[src/rtl/lcd_write_arbiter_if.sv]
`default_nettype none
// +----------------------------------------------------------------------------+
// | Module      : lcd_write_arbiter_if                                         |
// | Description : Request/ack handshake and LCD payload bundle for the arbiter. |
// | Revision    : 1.0 - initial release                                         |
// +----------------------------------------------------------------------------+
interface lcd_write_arbiter_if;
  logic        req0;
  logic [25:0] pc0;
  logic [5:0]  opcode0;
  logic [31:0] data0;
  logic        req1;
  logic [25:0] pc1;
  logic [5:0]  opcode1;
  logic [31:0] data1;
  logic        ack0;
  logic        ack1;
  logic        o_wlcd;
  logic [25:0] o_pc;
  logic [5:0]  o_opcode;
  logic [31:0] o_data;
  logic        o_src;
  logic        busy;

  // Requester/observer side
  modport master (
    output req0, pc0, opcode0, data0,
    output req1, pc1, opcode1, data1,
    input  ack0, ack1, o_wlcd, o_pc, o_opcode, o_data, o_src, busy
  );

  // Arbiter side
  modport slave (
    input  req0, pc0, opcode0, data0,
    input  req1, pc1, opcode1, data1,
    output ack0, ack1, o_wlcd, o_pc, o_opcode, o_data, o_src, busy
  );
endinterface
`default_nettype wire

[src/rtl/lcd_write_arbiter.sv]
`default_nettype none
// +----------------------------------------------------------------------------+
// | Module      : lcd_write_arbiter                                            |
// | Description : Two-requester arbiter for the LCD update port; strobes then   |
// |               dwells on each granted message. LCD_ARB_FIXED_PRIO_EN selects |
// |               fixed priority (requester 0) instead of round-robin.          |
// | Revision    : 1.0 - initial release                                         |
// +----------------------------------------------------------------------------+
module lcd_write_arbiter #(
  parameter int STROBE_CYCLES = 4,
  parameter int DWELL_CYCLES  = 25_000_000
) (
  input wire logic           iCLK_50MHZ,
  input wire logic           iRST_N,
  lcd_write_arbiter_if.slave bus
);

  localparam int c_MAX_LOAD = (STROBE_CYCLES > DWELL_CYCLES) ? (STROBE_CYCLES - 1)
                                                             : (DWELL_CYCLES - 1);
  localparam int c_CNT_W    = (c_MAX_LOAD < 1) ? 1 : $clog2(c_MAX_LOAD + 1);

  localparam logic [c_CNT_W-1:0] c_STROBE_LOAD = c_CNT_W'(STROBE_CYCLES - 1);
  localparam logic [c_CNT_W-1:0] c_DWELL_LOAD  = c_CNT_W'(DWELL_CYCLES - 1);
  localparam logic [c_CNT_W-1:0] c_CNT_ONE     = c_CNT_W'(1);

  typedef enum logic [1:0] {
    S_IDLE   = 2'd0,
    S_STROBE = 2'd1,
    S_DWELL  = 2'd2
  } state_t;

  state_t              r_state;
  logic [c_CNT_W-1:0]  r_cnt;
  logic                r_ack0;
  logic                r_ack1;
  logic                r_wlcd;
  logic [25:0]         r_pc;
  logic [5:0]          r_opcode;
  logic [31:0]         r_data;
  logic                r_src;
  logic                r_busy;

  logic                w_any_req;
  logic                w_win1;

  assign w_any_req = bus.req0 | bus.req1;

`ifdef LCD_ARB_FIXED_PRIO_EN
  assign w_win1 = bus.req1 & ~bus.req0;
`else
  // Last-granted requester loses a tie; resets to 1 so requester 0 wins first.
  logic r_last;

  assign w_win1 = bus.req1 & (~bus.req0 | ~r_last);

  always_ff @(posedge iCLK_50MHZ or negedge iRST_N) begin
    if (!iRST_N) begin
      r_last <= 1'b1;
    end else if (r_state == S_IDLE && w_any_req) begin
      r_last <= w_win1;
    end
  end
`endif

  always_ff @(posedge iCLK_50MHZ or negedge iRST_N) begin
    if (!iRST_N) begin
      r_state  <= S_IDLE;
      r_cnt    <= '0;
      r_ack0   <= 1'b0;
      r_ack1   <= 1'b0;
      r_wlcd   <= 1'b0;
      r_pc     <= '0;
      r_opcode <= '0;
      r_data   <= '0;
      r_src    <= 1'b0;
      r_busy   <= 1'b0;
    end else begin
      r_ack0 <= 1'b0;
      r_ack1 <= 1'b0;
      case (r_state)
        S_IDLE: begin
          if (w_any_req) begin
            r_ack0   <= ~w_win1;
            r_ack1   <= w_win1;
            r_pc     <= w_win1 ? bus.pc1     : bus.pc0;
            r_opcode <= w_win1 ? bus.opcode1 : bus.opcode0;
            r_data   <= w_win1 ? bus.data1   : bus.data0;
            r_src    <= w_win1;
            r_wlcd   <= 1'b1;
            r_busy   <= 1'b1;
            r_cnt    <= c_STROBE_LOAD;
            r_state  <= S_STROBE;
          end
        end
        S_STROBE: begin
          if (r_cnt == '0) begin
            r_wlcd  <= 1'b0;
            r_cnt   <= c_DWELL_LOAD;
            r_state <= S_DWELL;
          end else begin
            r_cnt <= r_cnt - c_CNT_ONE;
          end
        end
        S_DWELL: begin
          if (r_cnt == '0) begin
            r_busy  <= 1'b0;
            r_state <= S_IDLE;
          end else begin
            r_cnt <= r_cnt - c_CNT_ONE;
          end
        end
        default: begin
          r_wlcd  <= 1'b0;
          r_busy  <= 1'b0;
          r_cnt   <= '0;
          r_state <= S_IDLE;
        end
      endcase
    end
  end

  assign bus.ack0     = r_ack0;
  assign bus.ack1     = r_ack1;
  assign bus.o_wlcd   = r_wlcd;
  assign bus.o_pc     = r_pc;
  assign bus.o_opcode = r_opcode;
  assign bus.o_data   = r_data;
  assign bus.o_src    = r_src;
  assign bus.busy     = r_busy;

endmodule
`default_nettype wire

[src/flat_wrapper.sv]
// flat-port wrapper written by rule: the top's interface ports become plain ports
module lcd_write_arbiter_flat 
#(
  parameter int STROBE_CYCLES = 4,
  parameter int DWELL_CYCLES  = 25_000_000
)
  (iCLK_50MHZ, iRST_N, bus_req0, bus_pc0, bus_opcode0, bus_data0, bus_req1, bus_pc1, bus_opcode1, bus_data1, bus_ack0, bus_ack1, bus_o_wlcd, bus_o_pc, bus_o_opcode, bus_o_data, bus_o_src, bus_busy);
  lcd_write_arbiter_if bus_i ();
  input wire logic iCLK_50MHZ;
  input wire logic iRST_N;
  input wire logic [$bits(bus_i.req0)-1:0] bus_req0;
  input wire logic [$bits(bus_i.pc0)-1:0] bus_pc0;
  input wire logic [$bits(bus_i.opcode0)-1:0] bus_opcode0;
  input wire logic [$bits(bus_i.data0)-1:0] bus_data0;
  input wire logic [$bits(bus_i.req1)-1:0] bus_req1;
  input wire logic [$bits(bus_i.pc1)-1:0] bus_pc1;
  input wire logic [$bits(bus_i.opcode1)-1:0] bus_opcode1;
  input wire logic [$bits(bus_i.data1)-1:0] bus_data1;
  output wire logic [$bits(bus_i.ack0)-1:0] bus_ack0;
  output wire logic [$bits(bus_i.ack1)-1:0] bus_ack1;
  output wire logic [$bits(bus_i.o_wlcd)-1:0] bus_o_wlcd;
  output wire logic [$bits(bus_i.o_pc)-1:0] bus_o_pc;
  output wire logic [$bits(bus_i.o_opcode)-1:0] bus_o_opcode;
  output wire logic [$bits(bus_i.o_data)-1:0] bus_o_data;
  output wire logic [$bits(bus_i.o_src)-1:0] bus_o_src;
  output wire logic [$bits(bus_i.busy)-1:0] bus_busy;
  assign bus_i.req0 = bus_req0;
  assign bus_i.pc0 = bus_pc0;
  assign bus_i.opcode0 = bus_opcode0;
  assign bus_i.data0 = bus_data0;
  assign bus_i.req1 = bus_req1;
  assign bus_i.pc1 = bus_pc1;
  assign bus_i.opcode1 = bus_opcode1;
  assign bus_i.data1 = bus_data1;
  assign bus_ack0 = bus_i.ack0;
  assign bus_ack1 = bus_i.ack1;
  assign bus_o_wlcd = bus_i.o_wlcd;
  assign bus_o_pc = bus_i.o_pc;
  assign bus_o_opcode = bus_i.o_opcode;
  assign bus_o_data = bus_i.o_data;
  assign bus_o_src = bus_i.o_src;
  assign bus_busy = bus_i.busy;
  lcd_write_arbiter #(.STROBE_CYCLES(STROBE_CYCLES), .DWELL_CYCLES(DWELL_CYCLES)) u_core (.iCLK_50MHZ(iCLK_50MHZ), .iRST_N(iRST_N), .bus(bus_i));
endmodule
[config.mk]
export PLATFORM = ihp-sg13g2
export DESIGN_NAME = lcd_write_arbiter_flat
export DESIGN_NICKNAME = d
export VERILOG_FILES = /design/src/rtl/lcd_write_arbiter_if.sv /design/src/rtl/lcd_write_arbiter.sv /design/src/flat_wrapper.sv
export SDC_FILE = /design/constraint.sdc
export NUM_CORES = 1
export LEC_CHECK = 0
export ABC_AREA = 0
export BUFFER_PORTS_ARGS = -buffer_cell sg13g2_buf_2
export CAP_MARGIN = 20
export CORE_UTILIZATION = 52
export CTS_BUF_LIST = sg13g2_buf_8
export CTS_CLUSTER_DIAMETER = 120
export CTS_CLUSTER_SIZE = 4
export DETAILED_ROUTE_END_ITERATION = 10
export PLACE_DENSITY_LB_ADDON = 0.05
export SLEW_MARGIN = 20
export SYNTH_ARGS = -nofsm -noshare
export SYNTH_HDL_FRONTEND = slang
export SYNTH_SLANG_ARGS = --single-unit
[constraint.sdc]
create_clock -name iCLK_50MHZ -period 1.8 [get_ports iCLK_50MHZ]
set_clock_uncertainty 0.15 [all_clocks]
set_input_delay 0.18 -clock iCLK_50MHZ [delete_from_list [all_inputs] [get_ports iCLK_50MHZ]]
set_output_delay 0.18 -clock iCLK_50MHZ [all_outputs]
set_load 0.01 [all_outputs]
# Word level (Yosys, flattened, before mapping)
# Cells that the tools add are included.
# Widths: inputs -> output; s select.
# totals
mem_bits_ro,0
memories,0
output_inout_bits,69
wordCells,53
input_bits,132
latch_bits,0
register_bits,97
ram_bits,0
# op_classes
div,0
mul,0
addsub,1
n_shift,0
n_lt_le_gt_ge,0
muxes,19
bitwise,8
n_eq_ne,6
n_reduce_logical,8
# ops
cell,n
$mux 25,3
$pmux 25 s3,1
$mux 32,1
$mux 26,1
$logic_not 25->1,1
$sub 25x1->25 const B,1
$reduce_and 3->1,3
$mux 1,6
$mux 2,3
$mux 6,1
$ne 2x1->1 const B,3
$pmux 1 s3,2
$pmux 2 s3,1
$not 1->1,5
$reduce_and 2->1,2
$eq 2x1->1 const B,1
$eq 2x2->1 const B,1
$logic_not 2->1,1
$ne 2x2->1 const B,1
$or 1x1->1,2
$and 1x1->1,1
$logic_and 1x1->1,1

# Longest topological paths before layout
# Gate-level depths: netlist of run 1.
# depth
depth_word,6
depth_mapped,9
mapped_depth_nobuf,5

# Worst setup path after synthesis of run 1
# No wires, ideal clock.
# synth_path
path_kind,register -> register
startpoint,reg u_core.r_cnt[0]
endpoint,reg u_core.r_cnt[15]
t_arrival_ps,1095
required_time_ps,1523
path_stages_with_launch,10
path_slack_ps,428
synth_period_minus_slack_ps,1372
path_buffers,4
setup_ps,127
path_cell_list,dfrbpq_1 > buf_8 > nor4_2 > buf_8 > and3_1 > buf_2 > and4_1 > buf_8 > nor3_1 > a22oi_1
# synth_via
elab_chain_cells,3
word_cells_on_any_way,7
cone_classes,1 x add/sub; 1 x eq/ne; 3 x mux; 2 x reduce/logical
# synth_lines
element,line_no,text
start: declaration,lcd_write_arbiter.sv:33,logic [c_CNT_W-1:0] r_cnt;
start signal: assignment,lcd_write_arbiter.sv:91,r_cnt <= c_STROBE_LOAD;
start signal: assignment,lcd_write_arbiter.sv:98,r_cnt <= c_DWELL_LOAD;
start signal: assignment,lcd_write_arbiter.sv:101,r_cnt <= r_cnt - c_CNT_ONE;
$sub 25x1->25 / $logic_not 25->1 (equally long branches),--,
$mux 25 (tied with other cells),lcd_write_arbiter.sv:105,if (r_cnt == '0) begin
$pmux 25 s3 / $reduce_and 2->1 (equally long branches),--,
# Several ways; a longest one is shown, not always the timed one. The select of a mux whose other input is x is not followed.
# A chain may end at the register's enable or synchronous reset.

# Final worst setup path of run 1
# layout_path
startpoint,reg u_core.r_cnt[11]
endpoint,reg u_core.r_cnt[15]
# Same word-level chain as after synthesis.

==> out/metrics.cfg, run 1 <==
[synthesis]
synth_flop_cell=dfrbpq_1
ys_seq_area_share_pct=53.8
synth_top_area_cell=dfrbpq_1
avgSynthCellArea_um2=16.9
synthCells=522
ys.warnings.count=1
yosys.area_share.simple_pct=18.1
synth-seq-cells=97
yosysTopAreaCellShare_pct=53.8
synth.cell_area_um2=8830
synth_fp_nets=654
synth.area.mux_share_pct=2.06
ys_top_cells_by_area=dfrbpq_1 (54%), o21ai_1 (9.0%), a22oi_1 (8.2%)
synth_comb_area_leader=compound AO/OA/AOI/OAI gates
synth-xor-area-share_pct=0.164
synth_compound_area_share_pct=20.2
ys_types=33

[floorplanning]
die_area_um2=27300
chipHeight_um=165
tap_cells=0
die_w_um=165
num_rows=34
start_util_pct=53.0
io_pins=201
core-area_um2=16700

[timing]
clock.fmax_mhz=623
finalSetupTns_ns=0
tightest_slew_ns=0.406
max-slew-margin-rel_pct=83.8
period_minus_slack_ns=1.60
drv_fanout=1
grt_setup_unrepaired=false
hold_viol_final=0
period_share_pct=89.2
maxSlewViolCount=0
setup_violations=0

[cts]
root_buffer=buf_8
clk_latency_ns=0.23
clk_pin_slew_ns=0.03
cts_max_path_buffers=2
clock-sinks=97
cts_tree=done
htree_levels=4
cts_setup_buffers=0
cts_buffers=17

[flow_run]
max-cap-violations=0

[setup_path]
critPathLaunch=u_core.r_cnt[11]$_DFFE_PN0P_
r2r_start=u_core.r_cnt[11]$_DFFE_PN0P_
path_class=flip-flop to flip-flop
cp-start-kind=flip-flop
worstPathMaxFanout=7
r2r_slack_ns=0.20
worstPathArrival_ns=1.55
required_ns=1.75
crit_path_end_kind=flip-flop

[global_route]
grt_pass1_vias=5054
grt_pass1_wl_um=33400
grt_util_all_layers_pct=10.8
antenna_found_initial=0
grt-ovfl-total=0
grt_max_degree=17

[cells_and_area]
final_nets=902
drive_above_1_share_pct=29.9
num_antenna_cells=0
postLayoutCoreUtil_pct=68.0
multi_input_area_um2=3580
final_common_cell=buf_2
layout_common_cells=buf_2 (205), dfrbpq_1 (97), o21ai_1 (88)
register_area_um2=4750
syn_to_final_growth_pct=28.2
n_fill_cell=829

[power_and_ir_drop]
leakage_uw=0.407
powerDensity_nw_per_um2=411
irDropWorstVdd_uv=10600

[placement]
gp_congestion=0.596
io_buffers=200
hpwl_um=17700

[outcome]
status=finished, violations left
violations=max-fanout violations

[detailed_routing]
routedWlPerCell_um=27.9
post-route-drc-count=0
num_vias=4859
antenna_left=0
drt-metal2-wl_um=11500
wl_um=21900
viasPerCell=6.21
dr_wl_metal4_um=748
first_pass_iters=5
metal3WireLength_um=9610
drt_iter0_drc=279

[hold_path]
hold_path_class=input pin to flip-flop
min_from=bus_data0[7]

-- per-stage QoR --
stage	worst slack [ns]	cell area, um^2	hold WS, ns	power (uW)	std cells
2_1_floorplan	0.428	8830	0.122	3140	522
3_3_place_gp	0.277	10800	0.121	3400	746
3_5_place_dp	0.214	10800	0.126	3410	746
4_1_cts	0.207	11300	0.00176	4680	783
5_1_grt	0.0959	11300	0.00000433	4800	783
6_report	0.195	11300	0.0161	4660	783
-- worst paths after layout --
| path | end | cells past startpoint |
|---|---|---|
| worst max-delay path | u_core.r_cnt[15]$_DFFE_PN0P_ | 6 |
| worst min-delay path | u_core.bus.o_data[7]$_DFFE_PN0P_ | 3 |
| worst max register to register | u_core.r_cnt[15]$_DFFE_PN0P_ | 6 |
| worst min register to register | u_core.bus.o_pc[13]$_DFFE_PN0P_ | 2 |
| max in group asynchronous | u_core.bus.o_data[23]$_DFFE_PN0P_ | 4 |
| min in group asynchronous | u_core.bus.o_opcode[5]$_DFFE_PN0P_ | 2 |
-- state kept, by name (all words and copies together) (netlist names) --
signal,flops
u_core.bus.ack1,1
u_core.bus.o_opcode,6
u_core.bus.o_src,1
u_core.bus.o_wlcd,1
u_core.bus.ack0,1
u_core.r_state,2
u_core.bus.o_pc,26
u_core.r_last,1
u_core.bus.busy,1
u_core.bus.o_data,32
u_core.r_cnt,25
-- timing repair --
item | CTS | global route
hold buffers | 5 | 0
resized for setup | 0 | 0
hold endpoints to repair | 5 | 0
-- critical path, stage by stage, from the launching register on --
cell and delay (ns):
dfrbpq_1 0.22, nor4_2 0.24, and3_1 0.26, and4_1 0.29, buf_1 0.18, nor3_1 0.06
a22oi_1 0.09
-- cell families after synthesis --
logic type | after synthesis
AO/OA/AOI/OAI | 179
AND/OR/NAND/NOR | 177
flip-flops | 97
buffers and inverters | 58
multiplexers | 10
XOR/XNOR | 1
-- synth_stat cells (10+ instances only) --
| cell | n |
|---|---|
| a21oi_1 | 14 |
| a22oi_1 | 67 |
| buf_1 | 27 |
| buf_2 | 12 |
| dfrbpq_1 | 97 |
| inv_1 | 13 |
| mux2_1 | 10 |
| nand2_1 | 79 |
| nand3_1 | 12 |
| nor2_1 | 15 |
| nor3_1 | 14 |
| o21ai_1 | 88 |
-- final cells by class --
cell class,instances,share of cell area [%]
sequential,97,42.0
multi-input combinational,367,31.6
timing repair buffer,274,21.5
clock inverter,15,0.721
inverter,13,0.625
clock buffer,17,3.54
-- routing by layer --
metal   GRT usage [%]  up-vias  share of wire (%)
Metal5              0        -             0.0046
Metal4              0        2                3.4
Metal3           16.8      131                 44
Metal2           27.6     2248                 53
Metal1              -     2478                  -
-- power breakdown --
part	switching, uW	total (uW)	internal (uW)
Clock	552	1270	714
Sequential	33.7	2980	2950
Combinational	211	410	199
Total	797	4660	3860
No activity file was read; power rests on OpenSTA's default activity.
==> run 2, diff against run 1 <==
--- a/config.mk
+++ b/config.mk
@@ -14,6 +14,7 @@
 export CTS_CLUSTER_SIZE = 4
 export DETAILED_ROUTE_END_ITERATION = 10
 export PLACE_DENSITY_LB_ADDON = 0.05
+export REMOVE_ABC_BUFFERS = 1
 export SLEW_MARGIN = 20
 export SYNTH_ARGS = -nofsm -noshare
 export SYNTH_HDL_FRONTEND = slang
==> run 2 against run 1 <==
  * The run still ends with max-fanout violations unresolved
  * Global-route usage fell by 0.15 points
  * Sequential share of layout area rose by 0.20 points
  * Sequential cell count did not move
  * Largest power group unchanged
  * First-iteration DRC count rose by 12%
  * Count of clock-buffer cells in the layout did not move
  * Routed wire length fell by 1.2%
  * Combinational power barely moved
  * Worst hold slack barely moved
  * Design area fell by 0.46%
  * Highest routed layer is now Metal4
  * Sequential power barely moved
  * Non-clock buffer count fell by 2
  * Register-to-register slack got worse by 0.05 ns
==> out/metrics.cfg, run 2 (synthesis gave the netlist of run 1 again) <==
[timing]
period_share_pct=92.1  ; +2.9 points
grt_setup_unrepaired=false
tightest_slew_ns=0.374  ; -0.0321 ns
setup_violations=0  ; unchanged
period_minus_slack_ns=1.66  ; +0.0528 ns
clock.fmax_mhz=603  ; -3.2%
maxSlewViolCount=0  ; unchanged
max-slew-margin-rel_pct=85.1  ; +1.3 points
hold_viol_final=0  ; unchanged
drv_fanout=1  ; unchanged

[global_route]
grt_pass1_wl_um=32700  ; -2.0%
grt_pass1_vias=4941  ; -2.2%
grt_util_all_layers_pct=10.7  ; -0.15 points
grt-ovfl-total=0  ; unchanged
antenna_found_initial=0  ; unchanged
grt_max_degree=17  ; unchanged

[floorplanning]
core-area_um2=16700  ; unchanged
die_w_um=165  ; unchanged
num_rows=34  ; unchanged
chipHeight_um=165  ; unchanged
start_util_pct=53.0  ; unchanged
tap_cells=0  ; unchanged
io_pins=201  ; unchanged
die_area_um2=27300  ; unchanged

[cells_and_area]
final_nets=900  ; -0.22%
final_cells=781  ; -0.26%
largest_reg_flops=32  ; unchanged
multi_input_area_um2=3580  ; unchanged
syn_to_final_growth_pct=27.6
n_fill_cell=859  ; +3.6%
final_common_cell=buf_2
drive_above_1_share_pct=29.8  ; -0.052 points
num_antenna_cells=0  ; unchanged
final_area_um2=11300  ; -0.46%
layout_common_cells=buf_2 (204), dfrbpq_1 (97), o21ai_1 (88)
register_area_um2=4750  ; unchanged

[detailed_routing]
num_vias=4821  ; -0.78%
antenna_left=0  ; unchanged
routedWlPerCell_um=27.7  ; -0.97%
first_pass_iters=4  ; -1
viasPerCell=6.17  ; -0.53%
drt_iter0_drc=313  ; +12%
post-route-drc-count=0  ; unchanged
wl_um=21600  ; -1.2%

[setup_path]
path_class=flip-flop to flip-flop
cp-start-kind=flip-flop
required_ns=1.75  ; about the same
crit_path_end_kind=flip-flop
path_buf_inv=1  ; unchanged
worstPathMaxFanout=8  ; +1
cp_top_family=simple AND/OR/NAND/NOR gates
slowest_stage=a21oi_1
worstPathArrival_ns=1.61  ; +0.06 ns
worstPathCellList=nor2b_1 -> nor2_1 -> a21oi_1 -> buf_1 -> nand2_1 -> a22oi_1
critical_path.max_stage_delay_ns=0.29  ; about the same

[placement]
placed_area_um2=10800  ; +0.12%
hpwl_um=17800  ; +0.67%
gp_congestion=0.609  ; +2.2%
io_buffers=200  ; unchanged
dp_cells=748  ; +0.27%

[cts]
cts_max_path_buffers=2  ; unchanged
cts_tree=done
cts_buffers=17  ; unchanged
cts_resized=0  ; unchanged
clk_pin_slew_ns=0.03  ; about the same
clk_latency_ns=0.23  ; about the same
htree_levels=4  ; unchanged
root_buffer=buf_8
clock-sinks=97  ; unchanged

[outcome]
violations=max-fanout violations
status=finished, violations left

[power_and_ir_drop]
irDropWorstVdd_uv=6040  ; -43%
leakage_uw=0.403  ; -0.91%
powerDensity_nw_per_um2=413  ; +0.33%

[flow_run]
max-cap-violations=0  ; unchanged

[hold_path]
hold_path_class=input pin to flip-flop

==> run 2: cell count changes in the layout (fill, tap and decap cells not counted) <==
| cell | change |
|---|---|
| buf_2 | -1 |
| buf_1 | +3 |
| dlygate4sd3_1 | -4 |
==> run 2: per-stage QoR <==
stage	power (uW)	TNS [ns]	util [%]	hold WS (ns)	setup slack [ns]
6_report	4650	0	67.7	0.0159	0.142
5_1_grt	4810	0	67.7	0.00154	0.00863
4_1_cts	4680	0	67.7	0.00136	0.155
3_5_place_dp	3420	0	64.7	0.126	0.170
3_3_place_gp	3400	0	64.7	0.122	0.220
2_1_floorplan	3140	-56.85	-	0.122	-0.956
==> run 2: path summary, 6_finish.rpt <==
path	startpoint	to	slack, ns	depth (start not counted)
max reg2reg	u_core.r_state[1]$_DFFE_PN0P_	u_core.r_cnt[11]$_DFFE_PN0P_	0.14	6
max in group asynchronous	iRST_N	u_core.bus.o_data[13]$_DFFE_PN0P_	0.94	3
min in group asynchronous	iRST_N	u_core.r_cnt[13]$_DFFE_PN0P_	0.21	2
max	u_core.r_state[1]$_DFFE_PN0P_	u_core.r_cnt[11]$_DFFE_PN0P_	0.14	6
min	bus_pc0[11]	u_core.bus.o_pc[11]$_DFFE_PN0P_	0.02	3
min reg2reg	u_core.bus.o_opcode[4]$_DFFE_PN0P_	u_core.bus.o_opcode[4]$_DFFE_PN0P_	0.13	2
==> run 2: worst reg2reg max path: cells and delay by family (launching register included) <==
kind / cells / stage delay (ns)
AOI/OAI and AO/OA: 2 / 0.39
buffers and inverters: 1 / 0.22
DFF: 1 / 0.25
and+or+nand+nor: 3 / 0.52
==> run 2: area by class of cell <==
class | instances | area share, %
clock buffer | 17 | 3.56
clock inverter | 15 | 0.724
inverter | 13 | 0.628
multi-input combinational | 367 | 31.8
sequential | 97 | 42.2
timing repair buffer | 272 | 21.2
==> run 2: layer usage <==
layer | vias up | routed length [um] | track usage [%] | share of wire, %
Metal4 | 0 | 704 | 0 | 3.3
Metal1 | 2471 | - | - | -
Metal2 | 2213 | 11700 | 27.5 | 54
Metal3 | 137 | 9170 | 16.3 | 42
Metal5 | - | 0 | 0 | 0
==> run 2: where the power goes <==
group / switching, uW / total [uW] / internal, uW
Sequential: 35.8 / 2980 / 2950
Clock: 544 / 1260 / 713
Combinational: 213 / 410 / 197
==> run 2: timing repair <==
action / in CTS / in global routing
setup buffers: 0 / 0
endpoints found under the hold margin: 1 / 0
hold buffers: 1 / 0
